--- src/rtl/rv32_issue_ctrl.sv ---
// Issue controller between decode and execute: register scoreboard, RAW/WAW
// hazard stalls, redirect/flush sequencing and a saturating stall counter.
module rv32_issue_ctrl #(
  parameter int FLUSH_CYCLES = 2,
  parameter int CNT_W        = 32
) (
  input  logic              clk,
  input  logic              resetn,
  input  logic              id_valid,
  input  logic [4:0]        id_rs1,
  input  logic [4:0]        id_rs2,
  input  logic              id_rs1_used,
  input  logic              id_rs2_used,
  input  logic [4:0]        id_rd,
  input  logic              id_rd_write,
  input  logic              wb_valid,
  input  logic [4:0]        wb_rd,
  input  logic              ex_redirect,
  input  logic [31:0]       ex_redirect_pc,
  output logic              issue,
  output logic              stall_fetch,
  output logic              stall_decode,
  output logic              flush_decode,
  output logic              pc_load,
  output logic [31:0]       pc_next,
  output logic [31:0]       busy_regs,
  output logic [CNT_W-1:0]  stall_count
);

  typedef enum logic [0:0] {
    S_RUN   = 1'b0,
    S_FLUSH = 1'b1
  } state_t;

  localparam logic [3:0] FCNT_RELOAD = 4'(FLUSH_CYCLES - 1);

  state_t           r_state;
  state_t           w_state_nxt;
  logic [3:0]       r_fcnt;
  logic [3:0]       w_fcnt_nxt;
  logic [31:0]      r_busy;
  logic [31:0]      w_busy_nxt;
  logic [CNT_W-1:0] r_stall_cnt;

  logic w_pend_rs1;
  logic w_pend_rs2;
  logic w_pend_rd;
  logic w_hazard;
  logic w_issue;
  logic w_stall;
  logic w_flush;
  logic w_pc_load;

  // A writeback landing this cycle is already visible (write-through regfile).
  assign w_pend_rs1 = (id_rs1 != 5'd0) & r_busy[id_rs1] & ~(wb_valid & (wb_rd == id_rs1));
  assign w_pend_rs2 = (id_rs2 != 5'd0) & r_busy[id_rs2] & ~(wb_valid & (wb_rd == id_rs2));
  assign w_pend_rd  = (id_rd  != 5'd0) & r_busy[id_rd]  & ~(wb_valid & (wb_rd == id_rd));
  assign w_hazard   = id_valid & ((id_rs1_used & w_pend_rs1) |
                                  (id_rs2_used & w_pend_rs2) |
                                  (id_rd_write & w_pend_rd));

  // Next-state and control outputs; a redirect always beats a hazard stall.
  always_comb begin
    w_state_nxt = r_state;
    w_fcnt_nxt  = r_fcnt;
    w_issue     = 1'b0;
    w_stall     = 1'b0;
    w_flush     = 1'b0;
    w_pc_load   = 1'b0;
    case (r_state)
      S_RUN: begin
        if (ex_redirect) begin
          w_pc_load = 1'b1;
          w_flush   = 1'b1;
          if (FLUSH_CYCLES > 1) begin
            w_state_nxt = S_FLUSH;
            w_fcnt_nxt  = FCNT_RELOAD;
          end else begin
            w_fcnt_nxt  = 4'd0;
          end
        end else if (w_hazard) begin
          w_stall = 1'b1;
        end else begin
          w_issue = id_valid;
        end
      end
      S_FLUSH: begin
        w_flush = 1'b1;
        if (ex_redirect) begin
          w_pc_load  = 1'b1;
          w_fcnt_nxt = FCNT_RELOAD;
        end else if (r_fcnt <= 4'd1) begin
          w_state_nxt = S_RUN;
          w_fcnt_nxt  = 4'd0;
        end else begin
          w_fcnt_nxt  = r_fcnt - 4'd1;
        end
      end
      default: begin
        w_state_nxt = S_RUN;
        w_fcnt_nxt  = 4'd0;
      end
    endcase
    if (!resetn) begin
      w_issue   = 1'b0;
      w_stall   = 1'b0;
      w_flush   = 1'b0;
      w_pc_load = 1'b0;
    end else begin
      w_issue   = w_issue;
    end
  end

  // Scoreboard next value: clear first so a same-register set wins.
  always_comb begin
    w_busy_nxt = r_busy;
    if (wb_valid) begin
      w_busy_nxt[wb_rd] = 1'b0;
    end else begin
      w_busy_nxt = w_busy_nxt;
    end
    if (w_issue && id_rd_write && (id_rd != 5'd0)) begin
      w_busy_nxt[id_rd] = 1'b1;
    end else begin
      w_busy_nxt = w_busy_nxt;
    end
    w_busy_nxt[0] = 1'b0;
  end

  // State, scoreboard and saturating stall counter registers.
  always_ff @(posedge clk) begin
    if (!resetn) begin
      r_state     <= S_RUN;
      r_fcnt      <= 4'd0;
      r_busy      <= 32'd0;
      r_stall_cnt <= '0;
    end else begin
      r_state <= w_state_nxt;
      r_fcnt  <= w_fcnt_nxt;
      r_busy  <= w_busy_nxt;
      if (w_stall && !(&r_stall_cnt)) begin
        r_stall_cnt <= r_stall_cnt + CNT_W'(1);
      end
    end
  end

  assign issue        = w_issue;
  assign stall_fetch  = w_stall;
  assign stall_decode = w_stall;
  assign flush_decode = w_flush;
  assign pc_load      = w_pc_load;
  assign pc_next      = ex_redirect_pc;
  assign busy_regs    = r_busy;
  assign stall_count  = r_stall_cnt;

endmodule

--- config.mk ---
export PLATFORM = asap7
export DESIGN_NAME = rv32_issue_ctrl
export DESIGN_NICKNAME = d
export VERILOG_FILES = /design/src/rtl/rv32_issue_ctrl.sv
export SDC_FILE = /design/constraint.sdc
export NUM_CORES = 1
export LEC_CHECK = 0
export CORE_MARGIN = 0.5
export CORE_UTILIZATION = 41
export CORNER = BC
export CTS_CLUSTER_SIZE = 14
export DETAILED_ROUTE_END_ITERATION = 16
export DONT_BUFFER_PORTS = 1
export MAX_ROUTING_LAYER = M5
export PLACE_DENSITY = 0.68
export SLEW_MARGIN = 20
export SYNTH_ARGS = -nofsm -noshare
export SYNTH_HDL_FRONTEND = slang
export SYNTH_SLANG_ARGS = --single-unit
--- constraint.sdc ---
# times in ps, capacitances in fF
create_clock -name clk -period 850 [get_ports clk]
set_clock_uncertainty 20 [all_clocks]
set_input_delay 85 -clock clk [delete_from_list [all_inputs] [get_ports clk]]
set_output_delay 85 -clock clk [all_outputs]
set_load 1 [all_outputs]
==> results of run 1 <==
[cell families after synthesis]
group                  share of synthesized area
AND/OR/NAND/NOR                            0.270
AO/OA/AOI/OAI                              0.289
buffers and inverters                      0.137
flip-flops                                 0.277
XOR/XNOR                                  0.0275
other                                   0.000611
[worst reg2reg max path: cells and delay by family (launching register included)]
kind / cells / stage delay, ps
buffers and inverters: 1 / 48
AOI/OAI and AO/OA: 5 / 143
and+or+nand+nor: 4 / 120
DFF: 1 / 53
[final timing paths]
check | start | end | slack [ps] | depth (start not counted)
worst max-delay path | busy_regs[3] | stall_fetch | 385 | 8
worst min-delay path | resetn | stall_count[22] | 18 | 1
worst max register to register | busy_regs[3] | stall_count[21] | 458 | 10
worst min register to register | stall_count[26] | stall_count[26] | 23 | 1
[cells in the final DEF, fill, tap and decap left out, types with 2 or more instances in the layout]
master    netlist  routed
AND2x2         24      24
AOI21x1         2       2
NAND2x1        42      42
OR5x1           5       5
BUFx4f          3       2
OR4x2           3       3
BUFx4           0       9
AO22x1          3       3
NOR2x1         18      18
AO222x2         3       3
OAI21x1         9       9
AO21x1         53      53
XNOR2x2         5       5
OR3x1          27      27
AND5x1          6       6
AO32x1          5       5
OR4x1          17      17
NOR3x1          2       2
BUFx2          61       2
OA211x2        71      71
AO221x1         3       3
INVx1          91      91
XOR2x2          4       4
OA21x2         32      32
AND3x1         31      31
AND4x1         19      19
XNOR2x1         3       3
AOI221x1        2       2
DFFHQNx1       68      68
[power by group]
part	switching [W]	total, W	internal [W]
Combinational	0.0000131	0.0000266	0.0000135
Clock	0.0000448	0.000103	0.0000582
Sequential	0.000000313	0.000121	0.000121
[flip-flops by register name, summed over array words and instances (netlist names)]
| name | count |
|---|---|
| busy_regs | 31 |
| stall_count | 32 |
| r_state | 1 |
| r_fcnt | 4 |
[cell type report]
class | count | share of cell area
Multi-Input combinational cell | 403 | 0.593
Sequential cell | 68 | 0.280
Inverter | 92 | 0.0571
Tap cell | 96 | 0.0396
Clock buffer | 15 | 0.0278
Clock inverter | 1 | 0.00144
Tie cell | 1 | 0.000619
[stage by stage]
step                      worst slack [ps]  utilization  std cells  hold WS [ps]
after floorplan                        426            -        636          20.2
after global placement                 409        0.404        660          22.5
after detailed placement               407        0.404        660          22.6
after CTS                              390        0.416        676          18.3
after global routing                   375        0.416        676          14.5
final                                  385        0.416        676          18.4
[Yosys cell counts, types with 2 or more instances]
library cell | instances | area [µm²]
AND2x2 | 24 | 2.10
AO22x1 | 3 | 0.394
OAI21x1 | 9 | 1.05
BUFx3 | 4 | 0.350
OA21x2 | 32 | 3.27
AO221x1 | 3 | 0.437
OR3x1 | 27 | 2.36
BUFx6f | 4 | 0.583
AOI221x1 | 2 | 0.408
OA211x2 | 71 | 8.28
XNOR2x2 | 5 | 0.802
NAND2x1 | 42 | 3.67
AND4x1 | 19 | 1.94
AO222x2 | 3 | 0.525
AND5x1 | 6 | 0.700
OR4x2 | 3 | 0.350
AND3x1 | 31 | 2.71
XOR2x2 | 4 | 0.642
OR4x1 | 17 | 1.74
BUFx2 | 61 | 4.45
OR5x1 | 5 | 0.583
BUFx4f | 3 | 0.350
AOI21x1 | 2 | 0.233
AO21x1 | 53 | 4.64
XNOR2x1 | 3 | 0.525
NOR2x1 | 18 | 1.57
DFFHQNx1 | 68 | 19.8
NOR3x1 | 2 | 0.321
INVx1 | 91 | 3.98
AO32x1 | 5 | 0.583
[per-layer routing]
layer | routed length [µm] | share of wire | up-vias
M1 | - | - | 2092
M2 | 581 | 0.35 | 2911
M3 | 799 | 0.48 | 440
M4 | 246 | 0.15 | 110
M5 | 52 | 0.031 | 0
M6 | 0 | 0 | 0
M7 | 0 | 0 | -
==> results.sh, run 1 <==
export IMPL_syn_area_per_cell_um2=0.113
export IMPL_drive_gt1_frac=0.297
export IMPL_final_area_um2=70.7
export IMPL_htree_num_levels=3
export IMPL_cp_data_arrival_time_ps=360
export IMPL_route_vias_total=5553
export IMPL_grt_max_degree=74
export IMPL_hold_violations=0
export IMPL_path_cells="NAND2x1, OA211x2, OR4x1, OA211x2, OA211x2, AO221x1, NAND2x2, INVx2"
export IMPL_worstSkewPairLatency_ps=47
export IMPL_ys_types=46
export IMPL_antenna_left=0
export IMPL_slew_violations=0
export IMPL_cts_resized=0
export IMPL_synth_fp_nets=696
export IMPL_critPathRequiredTime_ps=745
export IMPL_timing_final_crit_share=0.547
export IMPL_fin_nets=635
export IMPL_cts_setup_buffers=0
export IMPL_endpoint_kind="output port"
export IMPL_m2_usage=0.218
export IMPL_power_w=0.000251
export IMPL_n_antenna_cell=0
export IMPL_cp_start_kind="register"
export IMPL_outcome="complete, no violations"
export IMPL_die_area_um2=202
export IMPL_cp_buffers_inverters=1
export IMPL_place_congestion=0.685
export IMPL_multi_input_area_um2=41.9
export IMPL_synth_area_um2=71.6
export IMPL_n_fill_cell=829
export IMPL_m4_usage=0.0462
export IMPL_synth_flop_cell="DFFHQNx1"
export IMPL_core_area_um2=170
export IMPL_dpl_cell_area_um2=68.6
export IMPL_clockBufferDepth=2
export IMPL_max_stage_delay_ps=53
export IMPL_cap_violations=0
export IMPL_ios=161
export IMPL_critPathMaxFanout=23
export IMPL_tightest_slew_ps=96.2
export IMPL_wl_um=1680
export IMPL_crit_slowest_cell="DFFHQNx1"
export IMPL_power_density_nw_per_um2=3540
export IMPL_vias_per_cell=8.21
export IMPL_dr_pass1_iters=4
export IMPL_row_count=48
export IMPL_use_m3=0.203
export IMPL_rsz0062_at_grt="false"
export IMPL_dr_first_iter_drc_count=183
export IMPL_routedWlPerCell_um=2.48
export IMPL_crit_family="compound AO/OA/AOI/OAI gates"
export IMPL_regArea_um2=19.8
export IMPL_syn_to_final_growth_pct=-1.20
export IMPL_yosys_warnings=1
export IMPL_vdd_ir_drop_max_mv=1.10
export IMPL_io_buffers=0
export IMPL_fmax_mhz=2150
export IMPL_fin_crit_ps=465
export IMPL_grt_pass1_vias=5123
export IMPL_synthCells=636
export IMPL_grt_total_usage=0.131
export IMPL_cts_tree="done"
export IMPL_path_class="register to output port"
export IMPL_clkSlewWorstSetupHoldPaths_ps=17
export IMPL_gr_total_overflow=0
export IMPL_relSlewSlack=0.699
export IMPL_dieWidth_um=14.2
export IMPL_hpwl_um=1270
export IMPL_grt_pass1_wl_um=2560
export IMPL_setup_violations=0
export IMPL_drcViolationCount=0
export IMPL_die_h_um=14.2
export IMPL_cts_buffers=9
export IMPL_min_path_type="input port to register"
export IMPL_yosysSeqAreaShare=0.277
export IMPL_synthArstFlopShare=0
export IMPL_initial_core_util=0.421
export IMPL_clock_sinks=68
export IMPL_ys_ff_latch=68
export IMPL_crit_top_cell="OA211x2"
export IMPL_leakage_nw=46.2
export IMPL_busiest_layer="M2"
export IMPL_setup_tns_ps=0
export IMPL_cts_hold_buf=0
export IMPL_cts_root_buf="BUFx4"
(Power assumes the default switching activity.)
==> inputs of run 2 (changes only) <==
- clock period: 850 -> 486 ps (I/O delays scaled with it)
==> results.sh, run 2 (synthesis results as in run 1) <==
export IMPL_slew_violations=0
export IMPL_place_congestion=0.696
export IMPL_fmax_mhz=2350
export IMPL_dr_pass1_iters=4
export IMPL_htree_num_levels=3
export IMPL_hold_depth=2
export IMPL_grt_pass1_vias=5141
export IMPL_core_area_um2=170
export IMPL_grt_total_usage=0.137
export IMPL_vias_per_cell=8.15
export IMPL_clkSlewWorstSetupHoldPaths_ps=17
export IMPL_outcome="complete, no violations"
export IMPL_cp_data_arrival_time_ps=357
export IMPL_endpoint_kind="output port"
export IMPL_row_count=48
export IMPL_routedWlPerCell_um=2.54
export IMPL_path_class="register to output port"
export IMPL_n_fill_cell=870
export IMPL_vdd_ir_drop_max_mv=1.78
export IMPL_dr_first_iter_drc_count=245
export IMPL_relSlewSlack=0.684
export IMPL_grt_max_degree=42
export IMPL_timing_final_crit_share=0.875
export IMPL_final_cell_mix="INVx1, OA211x2, DFFHQNx1"
export IMPL_die_area_um2=202
export IMPL_final_core_utilization=0.422
export IMPL_n_antenna_cell=0
export IMPL_rsz0062_at_grt="false"
export IMPL_initial_core_util=0.421
export IMPL_min_from="id_rd[2]"
export IMPL_die_h_um=14.2
export IMPL_io_buffers=0
export IMPL_cts_root_buf="BUFx4"
export IMPL_cts_buffers=9
export IMPL_fin_crit_ps=425
export IMPL_r2r_slack_ps=90
export IMPL_dieWidth_um=14.2
export IMPL_critPathMaxFanout=23
export IMPL_grt_pass1_wl_um=2640
export IMPL_cp_start_kind="register"
export IMPL_regArea_um2=19.8
export IMPL_drcViolationCount=0
export IMPL_hpwl_um=1270
export IMPL_antenna_left=0
export IMPL_ios=161
export IMPL_r2r_end="stall_count[18]"
export IMPL_power_density_nw_per_um2=6310
export IMPL_drive_gt1_frac=0.312
export IMPL_setup_violations=0
export IMPL_cts_tree="done"
export IMPL_wl_um=1750
export IMPL_gr_total_overflow=0
export IMPL_min_path_type="input port to register"
export IMPL_final_common_cell="INVx1"
export IMPL_rr_startpoint="stall_count[9]"
export IMPL_critPathRequiredTime_ps=417
export IMPL_tightest_slew_ps=101
export IMPL_setup_tns_ps=0
export IMPL_r2r_worst_path_cells=9
export IMPL_syn_to_final_growth_pct=0.305
export IMPL_clockBufferDepth=2
export IMPL_leakage_nw=46.9
export IMPL_multi_input_area_um2=41.9
export IMPL_route_vias_total=5616
export IMPL_largest_reg_flops=32
export IMPL_cap_violations=0
export IMPL_clock_sinks=68
export IMPL_worstSkewPairLatency_ps=47
export IMPL_hold_violations=0
export IMPL_min_to="busy_regs[12]"
export IMPL_fin_nets=648
## run 2: cell count changes in the layout (fill, tap and decap cells not counted)
cell,before,now
BUFx2,2,14
INVx5,1,0
BUFx12,1,2
INVx3,0,1
## run 2: cell type report
type | count | share of cell area
sequential | 68 | 0.276
tap | 96 | 0.0390
timing repair buffer | 13 | 0.0132
clock inverter | 1 | 0.00102
inverter | 92 | 0.0563
multi-input combinational | 403 | 0.584
tie | 1 | 0.000609
clock buffer | 15 | 0.0297
## run 2: layer usage
layer,wire (µm),track usage,up-vias
M7,0,-,-
M6,0,-,0
M5,68,0.0317,0
M4,262,0.0408,124
M3,815,0.210,471
M2,602,0.231,2904
M1,-,-,2117
## run 2: how the worst max path moves through the flow
stage,from,end,slack (ps)
floorplan,id_rs1[0],stall_fetch,135
global placement,stall_count[8],stall_count[18],94
detailed placement,stall_count[8],stall_count[19],91
CTS,busy_regs[3],stall_fetch,64
global route,busy_regs[3],stall_fetch,48
finish,busy_regs[3],stall_fetch,61
## run 2: repair_timing
item	4_1_cts	5_1_grt
endpoints found under the hold margin	57	1
resized for setup	0	0
setup buffers	0	0
hold buffers	12	1
## run 2: where the power goes
| group | switching [W] | internal (W) | total [W] |
|---|---|---|---|
| combinational | 0.0000256 | 0.0000252 | 0.0000509 |
| sequential | 0.000000527 | 0.000211 | 0.000211 |
| clock | 0.0000785 | 0.000112 | 0.000191 |
| total | 0.000105 | 0.000349 | 0.000453 |
## run 2: metrics by stage
stage	cell area, µm²	power, W	instances	hold WS [ps]	worst slack (ps)
CTS	71.7	0.000455	688	0.515	63.6
finish	71.8	0.000453	689	2.30	60.7
floorplan	71.6	0.000285	636	20.2	135
global placement	68.6	0.000265	660	22.3	94.1
detailed placement	68.6	0.000265	660	22.8	90.6
global route	71.8	0.000464	689	0.222	48.0
## run 2: critical path: stages (launching register included)
cell and delay, ps:
DFFHQNx1 53, NAND2x1 8, OA211x2 25, OR4x1 25, OA211x2 27, OA211x2 22, AO221x1 44, NAND2x2 52
INVx2 41
==> inputs of run 3 (changes only) <==
--- a/constraint.sdc
+++ b/constraint.sdc
@@ -5,2 +5,2 @@
 set_output_delay 48.6 -clock clk [all_outputs]
-set_load 1 [all_outputs]
+set_load 5 [all_outputs]
==> results.sh, run 3 (synthesis results as in run 1) <==
export IMPL_outcome="complete, no violations"
export IMPL_instances_no_fill=689
export IMPL_power_density_nw_per_um2=5950
export IMPL_vdd_ir_drop_max_mv=1.37
export IMPL_grt_pass1_wl_um=2590
export IMPL_setup_violations=0
export IMPL_die_h_um=14.2
export IMPL_final_cell_mix="INVx1, OA211x2, DFFHQNx1"
export IMPL_cp_data_arrival_time_ps=323
export IMPL_rsz0062_at_grt="false"
export IMPL_io_buffers=0
export IMPL_drcViolationCount=0
export IMPL_dr_pass1_iters=4
export IMPL_initial_core_util=0.421
export IMPL_fin_nets=648
export IMPL_critPathMaxFanout=16
export IMPL_min_from="id_rd[2]"
export IMPL_grt_max_degree=41
export IMPL_ios=161
export IMPL_dr_first_iter_drc_count=234
export IMPL_leakage_nw=46.6
export IMPL_vias_per_cell=8.16
export IMPL_antenna_left=0
export IMPL_power_w=0.000425
export IMPL_drive_gt1_frac=0.312
export IMPL_dp_cells=661
export IMPL_largest_reg_flops=32
export IMPL_clkSlewWorstSetupHoldPaths_ps=17
export IMPL_wl_um=1730
export IMPL_min_path_type="input port to register"
export IMPL_r2r_slack_ps=97
export IMPL_cp_start_kind="register"
export IMPL_timing_final_crit_share=0.806
export IMPL_clock_sinks=68
export IMPL_cap_violations=0
export IMPL_r2r_worst_path_cells=9
export IMPL_r2r_end="stall_count[18]"
export IMPL_worstSkewPairLatency_ps=48
export IMPL_path_class="register to output port"
export IMPL_row_count=48
export IMPL_syn_to_final_growth_pct=-0.245
export IMPL_tightest_slew_ps=96.9
export IMPL_die_area_um2=202
export IMPL_hpwl_um=1260
export IMPL_core_area_um2=170
export IMPL_cts_buffers=9
export IMPL_hold_violations=0
export IMPL_fin_crit_ps=392
export IMPL_rr_startpoint="stall_count[8]"
export IMPL_critPathRequiredTime_ps=417
export IMPL_setup_tns_ps=0
export IMPL_grt_pass1_vias=5008
export IMPL_min_to="busy_regs[22]"
export IMPL_htree_num_levels=3
export IMPL_relSlewSlack=0.697
export IMPL_cts_root_buf="BUFx4"
export IMPL_clockBufferDepth=2
export IMPL_fmax_mhz=2550
export IMPL_cts_tree="done"
export IMPL_routedWlPerCell_um=2.52
export IMPL_grt_total_usage=0.135
export IMPL_hold_depth=2
export IMPL_dieWidth_um=14.2
export IMPL_route_vias_total=5623
export IMPL_slew_violations=0
export IMPL_gr_total_overflow=0
export IMPL_place_congestion=0.707
export IMPL_endpoint_kind="output port"
export IMPL_final_common_cell="INVx1"
export IMPL_n_antenna_cell=0
[run 3: report_power, final]
group	total, W	internal [W]	switching, W
Combinational	0.0000525	0.0000251	0.0000274
Sequential	0.000212	0.000211	0.000000541
Clock	0.000161	0.0000869	0.0000737
[run 3: cell type report]
cell class	count	area, µm²
inverter	92	4.04
sequential	68	19.8
timing repair buffer	13	0.962
multi-input combinational	403	41.9
tap	96	2.80
tie	1	0.0437
fill	881	98.7
clock buffer	16	1.79
[run 3: critical path, cell delays in order (launching register included)]
cell and delay, ps:
DFFHQNx1 45, INVx1 24, OA211x2 29, OR4x1 26, OA211x2 25, OA211x2 22, AO221x1 45, NAND2x2 18
INVx2 31
[run 3: what timing repair did]
action                    CTS  global route
hold buffers               11             1
hold endpoints to repair   58             3
setup buffers               0             0
resized for setup           0             0
[run 3: layer usage]
| layer | GRT usage | wire length (µm) | vias to the layer above |
|---|---|---|---|
| M7 | - | 0 | - |
| M6 | - | 0 | 0 |
| M5 | 0.0322 | 63 | 0 |
| M4 | 0.0408 | 232 | 116 |
| M3 | 0.206 | 819 | 409 |
| M2 | 0.227 | 619 | 2980 |
| M1 | - | - | 2118 |
[run 3: worst max-delay path by stage]
stage	startpoint	cells after the start	slack, ps	endpoint
final	busy_regs[5]	8	94	stall_fetch
after global routing	busy_regs[5]	8	84	stall_fetch
after CTS	busy_regs[21]	8	93	stall_fetch
after detailed placement	stall_count[8]	9	95	stall_count[18]
after global placement	stall_count[2]	9	102	stall_count[18]
after floorplan	id_rs1[0]	12	125	stall_fetch
[run 3: metrics by stage]
| stage | util | hold slack [ps] | instance area (µm²) | worst slack, ps |
|---|---|---|---|---|
| after floorplan | - | 20.2 | 71.6 | 125 |
| after global placement | 0.404 | 22.2 | 68.7 | 102 |
| after detailed placement | 0.404 | 23.4 | 68.7 | 95.1 |
| after CTS | 0.419 | 0.213 | 71.3 | 93.1 |
| after global routing | 0.420 | 0.790 | 71.4 | 84.5 |
| final | 0.420 | 4.92 | 71.4 | 94.1 |
